This design was run with a modified .lib file in place of the original IHP SG13G2 PDK's. Gate delays, capacitances and power were changed (see the excerpt below), so these are not the results of the original IHP SG13G2. The PDK's .lef, .gds and wire RC files are unchanged.

`src/rtl/ram_adapter_pkg.sv`:
```
// Shared types and helpers for the RAM port adapter: access sizes,
// byte-lane mask generation and load-data alignment/extension.
package ram_adapter_pkg;

   typedef enum logic [1:0] {
      SIZE_B = 2'b00,
      SIZE_H = 2'b01,
      SIZE_W = 2'b10
   } mem_size_t;

   function automatic logic [3:0] byte_mask(input logic [1:0] size, input logic [1:0] offset);
      logic [3:0] mask;
      case (size)
         SIZE_B:  mask = 4'b0001 << offset;
         SIZE_H:  mask = 4'b0011 << offset;
         SIZE_W:  mask = 4'b1111;
         default: mask = 4'b0000;
      endcase
      return mask;
   endfunction

   // Shift the addressed lane down to bit 0, then extend to the full word.
   function automatic logic [31:0] load_format(input logic [31:0] data, input logic [1:0] size,
                                               input logic [1:0] offset, input logic sign_ext);
      logic [31:0] shifted;
      logic [31:0] result;
      shifted = data >> {offset, 3'b000};
      case (size)
         SIZE_B:  result = {{24{sign_ext & shifted[7]}}, shifted[7:0]};
         SIZE_H:  result = {{16{sign_ext & shifted[15]}}, shifted[15:0]};
         SIZE_W:  result = shifted;
         default: result = '0;
      endcase
      return result;
   endfunction

endpackage

```
`src/rtl/ram_port_adapter_skid.sv`:
```
// Two-entry fall-through response buffer; an empty buffer passes its input
// straight through so a response is not delayed when nothing is queued.
module ram_rsp_skid #(
   parameter int WIDTH = 33
) (
   input  logic             clk,
   input  logic             reset_n,
   input  logic             in_valid,
   input  logic [WIDTH-1:0] in_data,
   output logic             out_valid,
   input  logic             out_ready,
   output logic [WIDTH-1:0] out_data,
   output logic [1:0]       count_next
);

   logic [WIDTH-1:0] mem [2];
   logic             rd_ptr;
   logic             wr_ptr;
   logic [1:0]       count;
   logic             push;
   logic             pop;

   always_comb begin
      pop        = (count != 2'd0) && out_ready;
      push       = in_valid && !((count == 2'd0) && out_ready);
      out_valid  = (count != 2'd0) || in_valid;
      out_data   = (count == 2'd0) ? in_data : mem[rd_ptr];
      count_next = count + {1'b0, push} - {1'b0, pop};
   end

   always_ff @(posedge clk or negedge reset_n) begin
      if (!reset_n) begin
         count  <= 2'd0;
         rd_ptr <= 1'b0;
         wr_ptr <= 1'b0;
      end else begin
         count <= count_next;
         if (push) wr_ptr <= ~wr_ptr;
         if (pop)  rd_ptr <= ~rd_ptr;
      end
   end

   always_ff @(posedge clk) begin
      if (push) mem[wr_ptr] <= in_data;
   end

endmodule

```
`src/rtl/ram_port_adapter.sv`:
```
// Load/store request front end for one port of a 32-bit byte-enable RAM.
// Define RAM_ADAPTER_SKID_EN for a 2-entry response buffer and registered req_ready.
module ram_port_adapter
   import ram_adapter_pkg::*;
#(
   parameter int          RAM_DEPTH = 16384,
   parameter logic [31:0] BASE_ADDR = 32'h0000_0000
) (
   input  logic                         clk,
   input  logic                         reset_n,
   input  logic                         req_valid,
   output logic                         req_ready,
   input  logic [31:0]                  req_addr,
   input  logic                         req_we,
   input  logic [1:0]                   req_size,
   input  logic                         req_signed,
   input  logic [31:0]                  req_wdata,
   output logic                         rsp_valid,
   input  logic                         rsp_ready,
   output logic [31:0]                  rsp_rdata,
   output logic                         rsp_error,
   output logic [$clog2(RAM_DEPTH)-1:0] ram_addr,
   output logic [31:0]                  ram_din,
   output logic                         ram_en,
   output logic [3:0]                   ram_we,
   input  logic [31:0]                  ram_dout
);

   localparam int          AW   = $clog2(RAM_DEPTH);
   localparam logic [32:0] SPAN = 33'(RAM_DEPTH) * 33'd4;

   logic        accept;
   logic        legal;
   logic        aligned;
   logic        in_range;
   logic [31:0] offset_addr;
   logic        st_valid;
   logic        st_valid_next;
   logic [1:0]  st_size;
   logic        st_sign;
   logic [1:0]  st_off;
   logic        st_we;
   logic        st_err;
   logic [31:0] load_data;

   // An address below BASE_ADDR wraps to a large offset, so one compare covers both bounds.
   always_comb begin
      offset_addr = req_addr - BASE_ADDR;
      in_range    = ({1'b0, offset_addr} < SPAN);
      case (req_size)
         SIZE_B:  aligned = 1'b1;
         SIZE_H:  aligned = !req_addr[0];
         SIZE_W:  aligned = (req_addr[1:0] == 2'b00);
         default: aligned = 1'b0;
      endcase
      legal    = aligned && in_range;
      accept   = req_valid && req_ready;
      ram_en   = accept && legal && reset_n;
      ram_we   = (ram_en && req_we) ? byte_mask(req_size, req_addr[1:0]) : 4'b0000;
      ram_addr = offset_addr[AW+1:2];
      case (req_size)
         SIZE_B:  ram_din = {4{req_wdata[7:0]}};
         SIZE_H:  ram_din = {2{req_wdata[15:0]}};
         default: ram_din = req_wdata;
      endcase
   end

   always_comb begin
`ifdef RAM_ADAPTER_SKID_EN
      st_valid_next = accept;
`else
      st_valid_next = accept ? 1'b1 : (rsp_ready ? 1'b0 : st_valid);
`endif
   end

   always_ff @(posedge clk or negedge reset_n) begin
      if (!reset_n) begin
         st_valid <= 1'b0;
         st_size  <= 2'b00;
         st_sign  <= 1'b0;
         st_off   <= 2'b00;
         st_we    <= 1'b0;
         st_err   <= 1'b0;
      end else begin
         st_valid <= st_valid_next;
         if (accept) begin
            st_size <= req_size;
            st_sign <= req_signed;
            st_off  <= req_addr[1:0];
            st_we   <= req_we;
            st_err  <= !legal;
         end
      end
   end

   always_comb begin
      load_data = (st_valid && !st_we && !st_err) ? load_format(ram_dout, st_size, st_off, st_sign) : 32'h0;
   end

`ifdef RAM_ADAPTER_SKID_EN
   logic [1:0]  skid_count_next;
   logic [32:0] skid_out;
   logic        skid_valid;
   logic        ready_q;

   ram_rsp_skid #(.WIDTH(33)) u_skid (
      .clk        (clk),
      .reset_n    (reset_n),
      .in_valid   (st_valid),
      .in_data    ({load_data, st_valid && st_err}),
      .out_valid  (skid_valid),
      .out_ready  (rsp_ready),
      .out_data   (skid_out),
      .count_next (skid_count_next)
   );

   // Leave room for whatever is queued plus the response still in flight.
   always_ff @(posedge clk or negedge reset_n) begin
      if (!reset_n) ready_q <= 1'b1;
      else          ready_q <= ({1'b0, skid_count_next} + {2'b00, accept}) <= 3'd1;
   end

   always_comb begin
      req_ready = ready_q;
      rsp_valid = skid_valid;
      rsp_rdata = skid_valid ? skid_out[32:1] : 32'h0;
      rsp_error = skid_valid && skid_out[0];
   end
`else
   always_comb begin
      req_ready = !st_valid || rsp_ready;
      rsp_valid = st_valid;
      rsp_rdata = load_data;
      rsp_error = st_valid && st_err;
   end
`endif

endmodule

```
`config.mk`:
```
export PLATFORM = ihp-sg13g2
export DESIGN_NAME = ram_port_adapter
export DESIGN_NICKNAME = d
export VERILOG_FILES = /design/src/rtl/ram_adapter_pkg.sv /design/src/rtl/ram_port_adapter_skid.sv /design/src/rtl/ram_port_adapter.sv
export SDC_FILE = /design/constraint.sdc
export NUM_CORES = 1
export LEC_CHECK = 0
export ABC_AREA = 1
export BUFFER_PORTS_ARGS = -buffer_cell sg13g2_buf_2
export CORE_ASPECT_RATIO = 0.6
export CORE_MARGIN = 22
export CORE_UTILIZATION = 42
export CTS_BUF_LIST = sg13g2_buf_8
export CTS_CLUSTER_DIAMETER = 60
export DETAILED_ROUTE_END_ITERATION = 16
export LIB_FILES = /design/modified/sg13g2_stdcell_typ_1p20V_25C.lib
export PLACE_DENSITY = 0.91
export SETUP_SLACK_MARGIN = 0.1
export SLEW_MARGIN = 20
export SYNTH_ARGS = -nofsm -noshare
export SYNTH_HDL_FRONTEND = slang
export SYNTH_HIERARCHICAL = 1
export SYNTH_SLANG_ARGS = --single-unit
```
`constraint.sdc`:
```
create_clock -name clk -period 2 [get_ports clk]
set_input_delay 0.6 -clock clk [delete_from_list [all_inputs] [get_ports clk]]
set_output_delay 0.6 -clock clk [all_outputs]
set_load 0.02 [all_outputs]
```
`ihp-sg13g2_excerpts/config.mk`:
```
# Excerpt of ihp-sg13g2/config.mk
# The design's config.mk overrides what is set with ?=.
export DONT_USE_CELLS += \
sg13g2_lgcp_1 \
sg13g2_sighold \
sg13g2_slgcp_1 \
sg13g2_dfrbp_2
export IO_PLACER_V ?= Metal2
export IO_PLACER_H ?= Metal3
export CORE_MARGIN ?= 17.5
export PLACE_DENSITY ?= 0.65
export MIN_ROUTING_LAYER    ?= Metal2
export MAX_ROUTING_LAYER    ?= Metal5
```
`ihp-sg13g2_excerpts/tech.lef`:
```
# Excerpt of ihp-sg13g2/lef/sg13g2_tech.lef
LAYER Metal2
  TYPE ROUTING ;
  DIRECTION VERTICAL ;
  PITCH 0.48 ;
  WIDTH 0.20 ;
END Metal2
LAYER Metal3
  TYPE ROUTING ;
  DIRECTION HORIZONTAL ;
  PITCH 0.42 ;
  WIDTH 0.20 ;
END Metal3
LAYER Metal4
  TYPE ROUTING ;
  DIRECTION VERTICAL ;
  PITCH 0.48 ;
  WIDTH 0.20 ;
END Metal4
LAYER Metal5
  TYPE ROUTING ;
  DIRECTION HORIZONTAL ;
  PITCH 0.42 ;
  WIDTH 0.20 ;
END Metal5
# Excerpt of ihp-sg13g2/lef/sg13g2_stdcell.lef
SITE CoreSite
  CLASS CORE ;
  SIZE 0.48 BY 3.78 ;
END CoreSite
```
`ihp-sg13g2_excerpts/setRC.tcl`:
```
# Excerpt of ihp-sg13g2/setRC.tcl
# Resistance in kohm and capacitance in pF, per um of wire. Final timing uses extracted values instead.
set_layer_rc -layer Metal2 -resistance 2.53519E-03 -capacitance 1.69121E-04
set_layer_rc -layer Metal3 -resistance 1.54329E-03 -capacitance 1.82832E-04
set_layer_rc -layer Metal4 -resistance 6.31424E-04 -capacitance 1.66454E-04
set_layer_rc -layer Metal5 -resistance 6.84051E-04 -capacitance 8.57431E-05
set_wire_rc -signal -resistance 2.07259E-03 -capacitance 1.73072E-04
set_wire_rc -clock -resistance 2.48603E-03 -capacitance 1.44812E-04
```
`ihp-sg13g2_excerpts/modified/cells.lib`:
```
/* modified .lib (not the original values) */
/* An excerpt, not the whole library; the values are the modified ones that the flow read. It holds,
   for a selection of cell families, the type with the most instances after synthesis (run 1). It
   also covers part of the worst setup path after synthesis (run 1). Some of that path's arcs have
   their delay table, with only the index points near the path's slews and loads. The other tables
   are samples, cut to their first index points. Other cells, attributes and tables are omitted. */
/* /design/modified/sg13g2_stdcell_typ_1p20V_25C.lib (modified) */
library (sg13g2_stdcell_typ_1p20V_25C) {
  delay_model : table_lookup;
  capacitive_load_unit (1,pf);
  leakage_power_unit : "1pW";
  time_unit : "1ns";
  voltage_unit : "1V";
  input_threshold_pct_fall : 50;
  input_threshold_pct_rise : 50;
  nom_voltage : 1.2;
  output_threshold_pct_fall : 50;
  output_threshold_pct_rise : 50;
  slew_lower_threshold_pct_fall : 20;
  slew_lower_threshold_pct_rise : 20;
  slew_upper_threshold_pct_fall : 80;
  slew_upper_threshold_pct_rise : 80;
  power_lut_template (POWER_7x7ds1) {
    variable_1 : input_transition_time;
    variable_2 : total_output_net_capacitance;
  }
  lu_table_template (TIMING_DELAY_7x7ds1) {
    variable_1 : input_net_transition;
    variable_2 : total_output_net_capacitance;
  }
  power_lut_template (passive_POWER_7x1ds1) {
    variable_1 : input_transition_time;
  }
  cell (sg13g2_a21oi_1) {
    area : 9.072;
    cell_leakage_power : 137.372;
    pin (Y) {
      direction : "output";
      function : "!((A1*A2)+B1)";
      timing () {
        related_pin : "A1";
        timing_sense : negative_unate;
        timing_type : combinational;
        cell_rise (TIMING_DELAY_7x7ds1) {
          index_1 ("0.0186, 0.0966, 0.174");
          index_2 ("0.001, 0.0234");
          values ( \
            "0.041281, 0.157259", \
            "0.0639301, 0.185823", \
            "0.0763282, 0.209838" \
          );
        }
      }
      internal_power () {
        related_pin : "B1";
        rise_power (POWER_7x7ds1) {
          index_1 ("0.0186, 0.0966, 0.174");
          index_2 ("0.001, 0.0234");
          values ( \
            "0.00273393, 0.0032794", \
            "0.00266146, 0.00297601", \
            "0.0028492, 0.00288269" \
          );
        }
      }
    }
    pin (A1) {
      direction : "input";
      capacitance : 0.0036167;
    }
    pin (A2) {
      direction : "input";
      capacitance : 0.00365939;
    }
    pin (B1) {
      direction : "input";
      capacitance : 0.00345395;
    }
  }
  cell (sg13g2_and2_1) {
    area : 9.072;
    cell_leakage_power : 238.065;
    pin (X) {
      direction : "output";
      function : "(A*B)";
      timing () {
        related_pin : "A";
        timing_sense : positive_unate;
        timing_type : combinational;
        cell_rise (TIMING_DELAY_7x7ds1) {
          index_1 ("0.0186, 0.0966, 0.174");
          index_2 ("0.001, 0.0234");
          values ( \
            "0.0636456, 0.129679", \
            "0.0945477, 0.161515", \
            "0.114827, 0.182587" \
          );
        }
      }
    }
    pin (A) {
      direction : "input";
      capacitance : 0.00226288;
    }
    pin (B) {
      direction : "input";
      capacitance : 0.00225715;
    }
  }
  cell (sg13g2_buf_1) {
    area : 7.2576;
    cell_leakage_power : 168.785;
    pin (X) {
      direction : "output";
      function : "A";
      timing () {
        related_pin : "A";
        timing_sense : positive_unate;
        timing_type : combinational;
        cell_rise (TIMING_DELAY_7x7ds1) {
          index_1 ("0.0186, 0.0966, 0.174");
          index_2 ("0.001, 0.0234");
          values ( \
            "0.052683, 0.122234", \
            "0.0879528, 0.158182", \
            "0.110015, 0.181026" \
          );
        }
      }
    }
    pin (A) {
      direction : "input";
      capacitance : 0.00282924;
    }
  }
  cell (sg13g2_dfrbpq_1) {
    area : 48.9888;
    cell_leakage_power : 556.462;
    pin (Q) {
      direction : "output";
      function : "IQ";
      timing () {
        related_pin : "CLK";
        timing_sense : non_unate;
        timing_type : rising_edge;
        cell_rise (TIMING_DELAY_7x7ds1) {
          index_1 ("0.0186, 0.0966, 0.174");
          index_2 ("0.001, 0.0234");
          values ( \
            "0.254789, 0.361136", \
            "0.316029, 0.423314", \
            "0.35787, 0.464957" \
          );
        }
      }
    }
    pin (CLK) {
      direction : "input";
      capacitance : 0.00288047;
      internal_power () {
        rise_power (passive_POWER_7x1ds1) {
          index_1 ("0.0186, 0.0966");
          values ( \
            "0.0196633, 0.0189757" \
          );
        }
      }
    }
    pin (D) {
      direction : "input";
      capacitance : 0.0014764;
    }
    pin (RESET_B) {
      direction : "input";
      capacitance : 0.00529013;
    }
    ff (IQ,IQN) {
      clear : "RESET_B'";
      clocked_on : "CLK";
      next_state : "D";
    }
  }
  cell (sg13g2_inv_1) {
    area : 5.4432;
    cell_leakage_power : 89.4645;
    pin (Y) {
      direction : "output";
      function : "!(A)";
      timing () {
        related_pin : "A";
        timing_sense : negative_unate;
        timing_type : combinational;
        cell_rise (TIMING_DELAY_7x7ds1) {
          index_1 ("0.0186, 0.0966, 0.174");
          index_2 ("0.001, 0.0234");
          values ( \
            "0.0316696, 0.130741", \
            "0.0613434, 0.196164", \
            "0.0761673, 0.247986" \
          );
        }
      }
    }
    pin (A) {
      direction : "input";
      capacitance : 0.0026954;
    }
  }
  cell (sg13g2_mux2_1) {
    area : 18.144;
    cell_leakage_power : 394.142;
    pin (X) {
      direction : "output";
      function : "(!S*A0)+(S*A1)";
      timing () {
        related_pin : "A0";
        timing_sense : positive_unate;
        timing_type : combinational;
        cell_rise (TIMING_DELAY_7x7ds1) {
          index_1 ("0.0186, 0.0966, 0.174");
          index_2 ("0.001, 0.0234");
          values ( \
            "0.0754296, 0.142855", \
            "0.109336, 0.177079", \
            "0.13241, 0.201005" \
          );
        }
      }
    }
    pin (A0) {
      direction : "input";
      capacitance : 0.00297519;
    }
    pin (A1) {
      direction : "input";
      capacitance : 0.00308653;
    }
    pin (S) {
      direction : "input";
      capacitance : 0.00540383;
    }
  }
  cell (sg13g2_nand2_1) {
    area : 7.2576;
    cell_leakage_power : 105.619;
    pin (Y) {
      direction : "output";
      function : "!(A*B)";
      timing () {
        related_pin : "B";
        timing_sense : negative_unate;
        timing_type : combinational;
        cell_fall (TIMING_DELAY_7x7ds1) {
          index_1 ("0.0186, 0.0966, 0.174");
          index_2 ("0.001, 0.0234");
          values ( \
            "0.0329572, 0.120485", \
            "0.0561127, 0.155156", \
            "0.0695329, 0.184577" \
          );
        }
      }
      internal_power () {
        related_pin : "B";
        rise_power (POWER_7x7ds1) {
          index_1 ("0.0186, 0.0966, 0.174");
          index_2 ("0.001, 0.0234, 0.039");
          values ( \
            "0.00201406, 0.00216639, 0.00214091", \
            "0.00185655, 0.00202584, 0.0020312", \
            "0.00197667, 0.00196217, 0.00200048" \
          );
        }
      }
    }
    pin (A) {
      direction : "input";
      capacitance : 0.00386715;
    }
    pin (B) {
      direction : "input";
      capacitance : 0.00399068;
    }
  }
  cell (sg13g2_nand2b_1) {
    area : 9.072;
    pin (Y) {
      direction : "output";
      function : "!(!A_N*B)";
      timing () {
        related_pin : "A_N";
        timing_sense : positive_unate;
        timing_type : combinational;
        cell_fall (TIMING_DELAY_7x7ds1) {
          index_1 ("0.0186, 0.0966");
          index_2 ("0.001, 0.0234");
          values ( \
            "0.0588913, 0.149165", \
            "0.0891666, 0.179998" \
          );
        }
      }
    }
    pin (A_N) {
      direction : "input";
      capacitance : 0.00300452;
    }
    pin (B) {
      direction : "input";
      capacitance : 0.004054;
    }
  }
  cell (sg13g2_nand4_1) {
    area : 10.8864;
    pin (Y) {
      direction : "output";
      function : "!(A*B*C*D)";
      timing () {
        related_pin : "A";
        timing_sense : negative_unate;
        timing_type : combinational;
        cell_fall (TIMING_DELAY_7x7ds1) {
          index_1 ("0.0186, 0.0966, 0.174");
          index_2 ("0.001, 0.0234");
          values ( \
            "0.0537137, 0.222037", \
            "0.0782868, 0.253331", \
            "0.0956008, 0.28458" \
          );
        }
      }
    }
    pin (A) {
      direction : "input";
      capacitance : 0.00384718;
    }
    pin (B) {
      direction : "input";
      capacitance : 0.00403386;
    }
    pin (C) {
      direction : "input";
      capacitance : 0.00405895;
    }
    pin (D) {
      direction : "input";
      capacitance : 0.00401912;
    }
  }
  cell (sg13g2_nor2_1) {
    area : 7.2576;
    cell_leakage_power : 67.9973;
    pin (Y) {
      direction : "output";
      function : "!(A+B)";
      timing () {
        related_pin : "A";
        timing_sense : negative_unate;
        timing_type : combinational;
        cell_rise (TIMING_DELAY_7x7ds1) {
          index_1 ("0.0186, 0.0966, 0.174");
          index_2 ("0.001, 0.0234, 0.039");
          values ( \
            "0.0536933, 0.221334, 0.336251", \
            "0.0839816, 0.261171, 0.376475", \
            "0.100439, 0.295931, 0.412705" \
          );
        }
      }
      timing () {
        related_pin : "B";
        timing_sense : negative_unate;
        timing_type : combinational;
        cell_rise (TIMING_DELAY_7x7ds1) {
          index_1 ("0.0186, 0.0966, 0.174");
          index_2 ("0.001, 0.0234, 0.039");
          values ( \
            "0.0453679, 0.214892, 0.330211", \
            "0.0746474, 0.260081, 0.375528", \
            "0.090463, 0.302655, 0.419749" \
          );
        }
      }
    }
    pin (A) {
      direction : "input";
      capacitance : 0.00364882;
    }
    pin (B) {
      direction : "input";
      capacitance : 0.00350287;
    }
  }
  cell (sg13g2_nor2b_1) {
    area : 9.072;
    pin (Y) {
      direction : "output";
      function : "!(A+!B_N)";
      timing () {
        related_pin : "A";
        timing_sense : negative_unate;
        timing_type : combinational;
        cell_rise (TIMING_DELAY_7x7ds1) {
          index_1 ("0.0966, 0.174, 0.3294");
          index_2 ("0.001, 0.0234");
          values ( \
            "0.0745652, 0.260301", \
            "0.0903889, 0.303107", \
            "0.111971, 0.377587" \
          );
        }
      }
    }
    pin (A) {
      direction : "input";
      capacitance : 0.00350818;
    }
    pin (B_N) {
      direction : "input";
      capacitance : 0.00271912;
    }
  }
  cell (sg13g2_o21ai_1) {
    area : 9.072;
    cell_leakage_power : 191.226;
    pin (Y) {
      direction : "output";
      function : "!((A1+A2)*B1)";
      timing () {
        related_pin : "A1";
        timing_sense : negative_unate;
        timing_type : combinational;
        cell_rise (TIMING_DELAY_7x7ds1) {
          index_1 ("0.0186, 0.0966, 0.174");
          index_2 ("0.001, 0.0234");
          values ( \
            "0.10561, 0.353331", \
            "0.15065, 0.404531", \
            "0.179937, 0.448349" \
          );
        }
      }
    }
    pin (A1) {
      direction : "input";
      capacitance : 0.00337155;
    }
    pin (A2) {
      direction : "input";
      capacitance : 0.0033406;
    }
    pin (B1) {
      direction : "input";
      capacitance : 0.00320963;
    }
  }
}
```
# results with the modified .lib
-- The excerpt's cells in the synthesized netlist (run 1)
- cells by type (cell ; number ; area (µm²)):
    nand2_1 ; 68 ; 493.5
    a21oi_1 ; 38 ; 344.7
    buf_1 ; 30 ; 217.7
    nor2_1 ; 25 ; 181.4
    inv_1 ; 24 ; 130.6
    o21ai_1 ; 20 ; 181.4
    nand2b_1 ; 18 ; 163.3
    mux2_1 ; 11 ; 199.6
    dfrbpq_1 ; 8 ; 391.9
    nor2b_1 ; 4 ; 36.3
    and2_1 ; 3 ; 27.2
    nand4_1 ; 1 ; 10.9
    other types (15) ; 75 ; 872.7
    all cells ; 325 ; 3251.4

-- Worst setup path after synthesis (run 1), arc by arc
OpenSTA, ideal clock, no wires.
- path type: input -> output
- arrival at the input port: 0.6000 ns
- arc by arc (cell ; pins ; edges ; input transition (ns) ; fanout ; output load (pF) ; cell delay (ns) ; output arrival (ns)):
    nor2_1 ; A->Y ; fall->rise ; 0.0000 ; 1 ; 0.0042 ; 0.0697 ; 0.6697
    nand2_1 ; B->Y ; rise->fall ; 0.0647 ; 1 ; 0.0030 ; 0.0549 ; 0.7246
    nand2b_1 ; A_N->Y ; fall->fall ; 0.0355 ; 1 ; 0.0034 ; 0.0752 ; 0.7998
    nor2_1 ; B->Y ; fall->rise ; 0.0339 ; 2 ; 0.0078 ; 0.1036 ; 0.9034
    nand4_1 ; A->Y ; rise->fall ; 0.1081 ; 4 ; 0.0137 ; 0.1811 ; 1.0845
    nor2b_1 ; A->Y ; fall->rise ; 0.1784 ; 1 ; 0.0200 ; 0.2727 ; 1.3572
- arrival: 1.3572 ns
- required time: 1.4000 ns
- slack: 0.0428 ns

# results with the modified .lib
==> summary.md, run 1 <==
| Metric | Value |
|---|---|
| Multi-input gate area | `2450 sq um` |
| Initial antenna violation count | `0` |
| Total net switching power | `400 uW` |
| Yosys cell types | `27` |
| Crit path kind | `in2out` |
| Fin. Hold Viols | `0` |
| Sequential area share after synthesis | `0.121` |
| Initial Util | `0.447` |
| Top cell by count, worst path | `buf_2` |
| Die footprint | `17700 sq um` |
| Metal3 WL | `6150 um` |
| RSZ-0062 raised after global routing | `true` |
| Slew margin rel. | `0.883` |
| Syn avg cell area | `10.0 sq um` |
| Die Y | `112 um` |
| I/O pin total | `190` |
| Outcome | `finished, violations left` |
| Cell Rows | `17` |
| First-pass GRT wire length | `20700 um` |
| Nature of the critical path startpoint | `input port` |
| Area leader, netlist | `nand2_1` |
| Most frequent cells in the layout | `buf_2, nand2_1, buf_8, buf_1, nand3_1` |
| Routed Metal4 length | `1960 um` |
| Largest net degree at the start of global routing | `9` |
| Routed length per instance | `33.2 um` |
| Final setup viols | `21` |
| Area Growth Syn to Fin | `83.3%` |
| Via Count | `3280` |
| Comb power frac | `0.510` |
| Pins over their fanout limit | `0` |
| Cell class contributing the biggest share of worst-path delay | `simple AND/OR/NAND/NOR gates` |
| Seq cells post-synth | `8` |
| Most common cell after layout, fill and taps aside | `buf_2` |
| Worst endpoint required time | `1.40 ns` |
| Ys flop type | `dfrbpq_1` |
| GR Overflow Total | `0` |
| Drt first pass iters | `4` |
| Vias per Instance | `6.32` |
| Nets@finish | `625` |
| FF/Latch Area | `397 sq um` |
| Reg clk slew, reported paths | `0.02 ns` |
| YS warnings | `3` |
| # diodes | `0` |
| H-tree depth | `1` |
| Worst Skew | `0.00268 ns` |
| Metal2 WL | `9090 um` |
| HPWL after DPL | `11600 um` |
| Crit. End Element | `output pin` |
| CTS tree | `built` |
| Port-buffer cells | `161` |
| Final worst slack | `-0.119 ns` |
| Remaining DRCs | `0` |
| Sw Ratio | `0.327` |
| Worst hold path class | `reg2reg` |
| Final Max Tran Viols | `0` |
| Setup tns final | `-0.930 ns` |
| Final wirelength | `17300 um` |
| Tap cells | `0` |
| Fmax | `0.472 GHz` |
| Clock Latency Late Sink | `0.14 ns` |
| Slowest-stage cell, CP | `buf_2` |
| Syn Inst Count | `325` |
| Filler cells | `253` |
| CTS root buffer | `buf_8` |
| Tcrit/Tclk final | `1.06` |
| RD Place Congestion | `0.552` |
| PD cells | `205 nW/um^2` |
| Main area contributors after synthesis | `nand2_1, dfrbpq_1, a21oi_1, nand3_1, buf_1` |
| Clk buf depth | `2` |
| Sequential share of power | `0.346` |
| CTS buffer count | `3` |
| Max cap viols | `0` |
| Final ANT Viol Nets | `0` |
| Largest fanout on the critical path | `3` |
| Vias in the first global route | `2866` |
| Number of DRC markers in iteration 0 | `289` |
| Violated checks | `setup timing` |
| Sink Count | `8` |
| Core area | `7280 sq um` |
| Total power | `1220 uW` |
| Clk pwr share | `0.144` |
| Max stage delay on crit path | `0.15 ns` |
| Int Power | `824 uW` |
| Pleak | `0.240 uW` |
| Crit path cell chain | `buf_2 -> nor2_2 -> a21oi_1 -> nor2_2 -> nand4_1 -> buf_2 -> nor2b_1 -> buf_2` |
| VDD IR max | `4.87 mV` |
| GRT Resource Usage Total | `0.107` |
| Worst EP arrival | `1.52 ns` |
| Die W | `158 um` |
| Cell Area, Synth | `3250 sq um` |
| Worst-Margin Slew | `0.293 ns` |
| Min Tclk post-route | `2.12 ns` |
| Fraction of layout cells with a size suffix above 1 | `0.526` |
| Synthesized net count | `429` |
| Top cell type's share of synthesized area | `0.152` |
| Crit path buffers/inverters | `3` |
per-stage QoR:
| stage | utilization | setup slack (ns) | instance area, sq um | cells | hold slack (ns) |
|---|---|---|---|---|---|
| floorplan | - | 0.0428 | 3250 | 325 | 0.433 |
| global placement | 0.653 | -0.0630 | 4750 | 493 | 0.452 |
| detailed placement | 0.653 | -0.179 | 4750 | 493 | 0.456 |
| CTS | 0.751 | -0.0610 | 5470 | 511 | 0.475 |
| global route | 0.819 | -0.222 | 5960 | 519 | 0.492 |
| finish | 0.819 | -0.119 | 5960 | 519 | 0.477 |
synthesized netlist by cell type, types with 2 or more instances:
cell	n
inv_1	24
o21ai_1	20
nand3_1	38
and2_1	3
nor2b_1	4
a21oi_2	12
nand2b_1	18
dfrbpq_1	8
nand2_1	68
mux2_1	11
nor2_2	3
nor2_1	25
buf_4	3
buf_2	5
inv_2	2
buf_8	3
a21oi_1	38
inv_8	2
buf_1	30
routing by layer:
metal | global-route usage | vias to the layer above | part of all wire
Metal4 | 0.00342 | 6 | 0.11
Metal5 | 0 | - | 0.0030
Metal2 | 0.293 | 1559 | 0.53
Metal3 | 0.150 | 282 | 0.36
Metal1 | - | 1433 | -
flip-flops by register name (all words and copies together) (netlist names):
signal / flops
rsp_valid: 1
st_sign: 1
st_off: 2
st_size: 2
st_we: 1
st_err: 1
logic make-up (layout without fill, tap and decap cells):
| logic type | after synthesis | count (layout) | synth area share |
|---|---|---|---|
| AO/OA/AOI/OAI | 71 | 71 | 0.219 |
| multiplexers | 11 | 11 | 0.0614 |
| flip-flops | 8 | 8 | 0.121 |
| AND/OR/NAND/NOR | 164 | 164 | 0.410 |
| buffers and inverters | 71 | 265 | 0.189 |
power by group through the flow:
stage	clock network, uW	registers (uW)	logic [uW]
final	176	424	624
after global routing	183	425	655
after CTS	173	419	529
after detailed placement	0	423	470
after global placement	0	423	456
after floorplan	0	422	303
layout make-up:
class | count | area share
clock buffer | 3 | 0.0119
timing repair buffer | 233 | 0.474
sequential | 8 | 0.0667
multi-input combinational | 246 | 0.412
inverter | 29 | 0.0359
repair_timing:
action | CTS | global route
setup buffers | 15 | 8
hold buffers | 0 | 0
gates resized for setup | 63 | 69
pin swaps | 14 | 27
setup endpoints to repair | 53 | 53
worst reg2reg max path: cells and delay by family, from the launching register on:
kind / cells / stage delay, ns
DFF: 1 / 0.31
buffers and inverters: 3 / 0.52
AOI/OAI and AO/OA: 2 / 0.17
and+or+nand+nor: 1 / 0.11
worst paths after layout:
path                                         end  slack [ns]             startpoint  cells past startpoint
min                            st_we$_DFFE_PN0P_        0.48      st_we$_DFFE_PN0P_                      1
min in group asynchronous  st_off[0]$_DFFE_PN0P_        1.08                reset_n                      2
max                                    ram_we[0]       -0.12            req_addr[1]                      8
max in group asynchronous  st_off[1]$_DFFE_PN0P_        0.88                reset_n                      2
max reg2reg                st_off[1]$_DFFE_PN0P_        0.69  rsp_valid$_DFFE_PN0P_                      6
min reg2reg                    st_we$_DFFE_PN0P_        0.48      st_we$_DFFE_PN0P_                      1
No activity file was read; power rests on OpenSTA's default activity.
==> run 2: changes to the inputs <==
Settings changed: ABC_AREA 1 to not set, CORE_UTILIZATION 42 to 41, PLACE_DENSITY 0.91 to 0.92.
# results with the modified .lib
==> summary.md, run 2 <==
| Metric | Value |
|---|---|
| Final wirelength | `15800 um (-8.2%)` |
| Area Growth Syn to Fin | `89.2%` |
| Die W | `156 um (-0.84%)` |
| Max stage delay on crit path | `0.31 ns (+0.16 ns)` |
| Sink Count | `8 (unchanged)` |
| Worst hold path class | `reg2reg` |
| Syn avg cell area | `11.8 sq um (+18%)` |
| Outcome | `finished, violations left` |
| Pleak | `0.237 uW (-1.1%)` |
| Max cap viols | `0 (unchanged)` |
| Crit path buffers/inverters | `2 (-1)` |
| Main area contributors after synthesis | `mux2_1, dfrbpq_1, buf_1, a21oi_1, nand2_1` |
| RD Place Congestion | `0.634 (+15%)` |
| Slowest-stage cell, CP | `nor4_2` |
| Final worst slack | `-0.411 ns (-0.292 ns)` |
| Most common cell after layout, fill and taps aside | `buf_2` |
| Top cell type's share of synthesized area | `0.246 (+0.0940)` |
| Core Util, Final | `0.816 (-0.00233)` |
| Final Max Tran Viols | `0 (unchanged)` |
| Synthesized net count | `366 (-15%)` |
| Metal2 WL | `7540 um (-17%)` |
| Port-buffer cells | `161 (unchanged)` |
| Clock Latency Late Sink | `0.14 ns (about the same)` |
| Initial Util | `0.431 (-0.0152)` |
| Routed length per instance | `34.9 um (+5.0%)` |
| Cell class contributing the biggest share of worst-path delay | `simple AND/OR/NAND/NOR gates` |
| Seq cells post-synth | `8 (unchanged)` |
| Clk buf depth | `2 (unchanged)` |
| Core area | `7190 sq um (-1.3%)` |
| Critical path depth | `6 (-2)` |
| Number of DRC markers in iteration 0 | `229 (-21%)` |
| Cts hold-fix bufs | `0 (unchanged)` |
| GRT Resource Usage Total | `0.105 (-0.00257)` |
| Crit path kind | `in2out` |
| Ys flop type | `dfrbpq_1` |
| Cell Area, Synth | `3100 sq um (-4.6%)` |
| PD cells | `226 nW/um^2 (+9.8%)` |
| Slew margin rel. | `0.877 (-0.00672)` |
| Worst EP arrival | `1.81 ns (+0.29 ns)` |
| VDD IR max | `5.66 mV (+16%)` |
| Cell Rows | `17 (unchanged)` |
| Worst-Margin Slew | `0.310 ns (+0.0169 ns)` |
| I/O pin total | `190 (unchanged)` |
| R2R setup slack | `0.51 ns (-0.18 ns)` |
| Nature of the critical path startpoint | `input port` |
| Crit path cell chain | `buf_2 -> nor4_2 -> nand4_1 -> nor4_2 -> nor2b_2 -> buf_2` |
| Fraction of layout cells with a size suffix above 1 | `0.557 (+0.0313)` |
| Tcrit/Tclk final | `1.21 (+0.146)` |
| Largest fanout on the critical path | `4 (+1)` |
| Initial antenna violation count | `0 (unchanged)` |
| Fin. Hold Viols | `0 (unchanged)` |
| Final ANT Viol Nets | `0 (unchanged)` |
| GR Overflow Total | `0 (unchanged)` |
| Remaining DRCs | `0 (unchanged)` |
| Violated checks | `setup timing` |
| Final setup viols | `29 (+38%)` |
| First-pass GRT wire length | `20200 um (-2.5%)` |
| Min Tclk post-route | `2.41 ns (+0.292 ns)` |
| Crit. End Element | `output pin` |
| HPWL after DPL | `10700 um (-7.6%)` |
| Tap cells | `0 (unchanged)` |
| Filler cells | `257 (+1.6%)` |
| RSZ-0062 raised after global routing | `true` |
| Vias per Instance | `6.41 (+1.4%)` |
| Hold Slack | `0.475 ns (-0.00215 ns)` |
| Die Y | `111 um (-0.70%)` |
| Vias in the first global route | `2650 (-7.5%)` |
| CTS root buffer | `buf_8` |
| CTS buffer count | `3 (unchanged)` |
| Area leader, netlist | `mux2_1` |
| Die footprint | `17400 sq um (-1.5%)` |
| Largest registers | `st_off x2, st_size x2` |
| Count leader, synth | `mux2_1` |
| Most frequent cells in the layout | `buf_2, mux2_1, buf_8, buf_1, nand2_1` |
| Pins over their fanout limit | `0 (unchanged)` |
| Worst Skew | `0.00253 ns (-0.000151 ns)` |
| Reg clk slew, reported paths | `0.02 ns (about the same)` |
| Drt first pass iters | `4 (unchanged)` |
| Via Count | `2910 (-11%)` |
| Routed Metal4 length | `1660 um (-15%)` |
| Syn Inst Count | `262 (-19%)` |
| Reg2Reg Depth | `6 (unchanged)` |
| # diodes | `0 (unchanged)` |
| Most frequent cells after synthesis | `mux2_1, buf_1, nand2_1` |
| Nets@finish | `560 (-10%)` |
| H-tree depth | `1 (unchanged)` |
| YS warnings | `3 (unchanged)` |
| Fmax | `0.415 GHz (-12%)` |
| Hold depth | `2 (+1)` |
| CTS tree | `built` |
| Worst endpoint required time | `1.40 ns (about the same)` |
| Largest net degree at the start of global routing | `9 (unchanged)` |
| Sequential area share after synthesis | `0.126 (+0.00587)` |
| Metal3 WL | `6640 um (+7.9%)` |
| Yosys cell types | `26 (-3.7%)` |
| Setup tns final | `-3.81 ns (-2.88 ns)` |
## run 2: path summary, 6_finish.rpt
kind | endpoint | from
worst max-delay path | ram_we[0] | req_addr[18]
worst min-delay path | st_we$_DFFE_PN0P_ | st_we$_DFFE_PN0P_
worst max register to register | st_size[0]$_DFFE_PN0P_ | rsp_valid$_DFFE_PN0P_
worst min register to register | st_we$_DFFE_PN0P_ | st_we$_DFFE_PN0P_
max in group asynchronous | rsp_valid$_DFFE_PN0P_ | reset_n
min in group asynchronous | st_off[1]$_DFFE_PN0P_ | reset_n
## run 2: tightest hold or removal path, stage by stage, from the launching register on
cell	delay (ns)
dfrbpq_1	0.30
nand2_1	0.04
o21ai_1	0.07
## run 2: cell families after synthesis
group / Yosys count / synth area share
flops: 8 / 0.126
simple gates: 99 / 0.291
mux: 44 / 0.270
compound gates: 62 / 0.190
xor+xnor: 1 / 0.00468
buf+inv: 48 / 0.117
## run 2: metal layers
layer | track usage | vias to the layer above | part of all wire
Metal1 | - | 1286 | -
Metal3 | 0.157 | 242 | 0.42
Metal5 | 0 | - | 0
Metal4 | 0.0138 | 0 | 0.10
Metal2 | 0.263 | 1382 | 0.48
## run 2: what timing repair did
item / CTS / global route
hold endpoints to repair: 0 / 0
gates resized for setup: 51 / 40
pin swaps: 7 / 4
setup buffers: 9 / 16
endpoints found under the setup margin: 58 / 43
## run 2: where the power goes
part	internal (uW)	switching, uW	total [uW]
clock	122	50.8	173
combinational	407	313	720
sequential	417	14.2	431
## run 2: per-stage QoR
step | setup WS [ns] | total power (uW) | instances | instance area [sq um]
after floorplan | -0.0383 | 802 | 262 | 3210
after global placement | -0.173 | 972 | 426 | 4770
after detailed placement | -0.256 | 987 | 426 | 4770
after CTS | -0.258 | 1220 | 438 | 5370
after global routing | -0.464 | 1360 | 454 | 5870
final | -0.411 | 1320 | 454 | 5870
## run 2: area by class of cell
cell class / count / area (sq um) / area share
Clock buffer: 3 / 70.8 / 0.0121
Inverter: 8 / 54.4 / 0.00928
Multi-Input combinational cell: 206 / 2550 / 0.435
Sequential cell: 8 / 397 / 0.0677
Timing Repair Buffer: 229 / 2790 / 0.476
==> run 3: changes to the inputs <==
Settings changed: RECOVER_POWER set to 100.
# results with the modified .lib
==> summary.md, run 3 (same netlist as run 2, synthesis figures left out) <==
| Metric | Value |
|---|---|
| I/O pin total | `190 (unchanged)` |
| Die Y | `111 um (unchanged)` |
| Metal3 WL | `6580 um (-0.96%)` |
| VDD IR max | `5.15 mV (-9.0%)` |
| # diodes | `0 (unchanged)` |
| Worst EP arrival | `1.82 ns (about the same)` |
| Final ANT Viol Nets | `0 (unchanged)` |
| Fmax | `0.414 GHz (-0.18%)` |
| Via Count | `2896 (-0.48%)` |
| Final Max Tran Viols | `0 (unchanged)` |
| Vias per Instance | `6.38 (-0.48%)` |
| H-tree depth | `1 (unchanged)` |
| Hold depth | `2 (unchanged)` |
| Initial Util | `0.431 (unchanged)` |
| Top cell by count, worst path | `nor4_2` |
| Critical path depth | `7 (+1)` |
| Number of DRC markers in iteration 0 | `226 (-1.3%)` |
| First-pass GRT wire length | `20200 um (unchanged)` |
| Core area | `7190 sq um (unchanged)` |
| Cts hold-fix bufs | `0 (unchanged)` |
| Slowest-stage cell, CP | `nor4_2` |
| CTS root buffer | `buf_8` |
| Vias in the first global route | `2650 (unchanged)` |
| Worst r2r src | `rsp_valid$_DFFE_PN0P_` |
| Final worst slack | `-0.415 ns (-0.00430 ns)` |
| Crit path cell chain | `buf_2 -> nor4_2 -> nand4_1 -> nor4_2 -> buf_1 -> and2_2 -> buf_8` |
| Final wirelength | `15800 um (-0.43%)` |
| Metal2 WL | `7520 um (-0.25%)` |
| Routed length per instance | `34.7 um (-0.43%)` |
| Worst endpoint required time | `1.40 ns (about the same)` |
| CTS buffer count | `3 (unchanged)` |
| HPWL after DPL | `10700 um (unchanged)` |
| Pins over their fanout limit | `0 (unchanged)` |
| Drt first pass iters | `4 (unchanged)` |
| Max stage delay on crit path | `0.31 ns (about the same)` |
| Violated checks | `setup timing` |
| Crit path kind | `in2out` |
| Die W | `156 um (unchanged)` |
| RSZ-0062 raised after global routing | `true` |
| Worst-Margin Slew | `0.308 ns (-0.00109 ns)` |
| Remaining DRCs | `0 (unchanged)` |
| Worst Skew | `0.00243 ns (-0.0000974 ns)` |
| Outcome | `finished, violations left` |
| Clk buf depth | `2 (unchanged)` |
| Largest net degree at the start of global routing | `9 (unchanged)` |
| Slew margin rel. | `0.877 (about the same)` |
| Reg2Reg Depth | `6 (unchanged)` |
| Largest registers | `st_off x2, st_size x2` |
| Dpl cell area | `4770 sq um (unchanged)` |
| Fraction of layout cells with a size suffix above 1 | `0.520 (-0.0374)` |
| R2R setup slack | `0.52 ns (about the same)` |
| Cell Rows | `17 (unchanged)` |
| Crit. End Element | `output pin` |
| RD Place Congestion | `0.634 (unchanged)` |
| Port-buffer cells | `161 (unchanged)` |
| PD cells | `226 nW/um^2 (+0.11%)` |
| Most frequent cells in the layout | `buf_2, buf_1, mux2_1, buf_8, nand2_1` |
| Routed Metal4 length | `1680 um (+0.90%)` |
| Tcrit/Tclk final | `1.21 (+0.00215)` |
| Nature of the critical path startpoint | `input port` |
| Clock Latency Late Sink | `0.13 ns (about the same)` |
| Worst hold path class | `reg2reg` |
| Pleak | `0.237 uW (-0.36%)` |
| CTS tree | `built` |
| Worst Hold End | `st_we$_DFFE_PN0P_` |
| GRT Resource Usage Total | `0.105 (unchanged)` |
| Nets@finish | `560 (unchanged)` |
| Design area | `5830 sq um (-0.62%)` |
| Die footprint | `17400 sq um (unchanged)` |
| Reg clk slew, reported paths | `0.02 ns (about the same)` |
| Worst R2R End | `st_size[0]$_DFFE_PN0P_` |
| Sink Count | `8 (unchanged)` |
| GR Overflow Total | `0 (unchanged)` |
| Largest fanout on the critical path | `4 (unchanged)` |
| Most common cell after layout, fill and taps aside | `buf_2` |
| Final setup viols | `29 (unchanged)` |
| Max cap viols | `0 (unchanged)` |
| Fin. Hold Viols | `0 (unchanged)` |
| Setup tns final | `-4.00 ns (-0.192 ns)` |
| Initial antenna violation count | `0 (unchanged)` |
| Crit path buffers/inverters | `3 (+1)` |
| Hold_sp | `st_we$_DFFE_PN0P_` |
| Tap cells | `0 (unchanged)` |
| Filler cells | `272 (+5.8%)` |
| Min Tclk post-route | `2.42 ns (+0.00430 ns)` |
| Dpl ws | `-0.256 ns (unchanged)` |
| Cell class contributing the biggest share of worst-path delay | `simple AND/OR/NAND/NOR gates` |
| Area Growth Syn to Fin | `88.1%` |
-- run 3: area by class of cell --
class	instances	area, sq um	area share
clock buffer	3	70.8	0.0121
inverter	8	54.4	0.00933
multi-input combinational	206	2550	0.437
sequential	8	397	0.0681
timing repair buffer	229	2760	0.473
-- run 3: metrics by stage --
step | cells | power (uW) | util | hold WS [ns]
after floorplan | 262 | 802 | - | 0.424
after global placement | 426 | 972 | 0.664 | 0.438
after detailed placement | 426 | 987 | 0.664 | 0.455
after CTS | 438 | 1220 | 0.747 | 0.466
after global routing | 454 | 1350 | 0.811 | 0.506
final | 454 | 1320 | 0.811 | 0.473
-- run 3: layer usage --
metal | vias to the layer above | share of wire | track usage
Metal1 | 1286 | - | -
Metal2 | 1365 | 0.48 | 0.263
Metal3 | 245 | 0.42 | 0.157
Metal4 | 0 | 0.11 | 0.0138
Metal5 | - | 0 | 0
-- run 3: tightest hold or removal path, delay by kind of cell, from the launching register on --
kind | cells | cell delay [ns]
AND/OR/NAND/NOR | 1 | 0.04
flip-flops | 1 | 0.30
AO/OA/AOI/OAI | 1 | 0.07
-- run 3: where the power goes --
| part | internal [uW] | switching [uW] | total [uW] |
|---|---|---|---|
| combinational | 402 | 311 | 714 |
| clock | 122 | 50.5 | 173 |
| sequential | 417 | 14.1 | 431 |
-- run 3: repair_timing --
action	4_1_cts	5_1_grt
setup buffers	9	16
pin swaps	7	4
resized for setup	51	40
setup endpoints to repair	58	43
-- run 3: how the worst max path moves through the flow --
stage	start	end
after floorplan	req_addr[29]	ram_we[0]
after global placement	req_addr[29]	ram_we[0]
after detailed placement	req_addr[24]	ram_we[0]
after CTS	req_addr[28]	ram_we[0]
after global routing	req_addr[18]	ram_we[0]
final	req_addr[18]	ram_we[2]
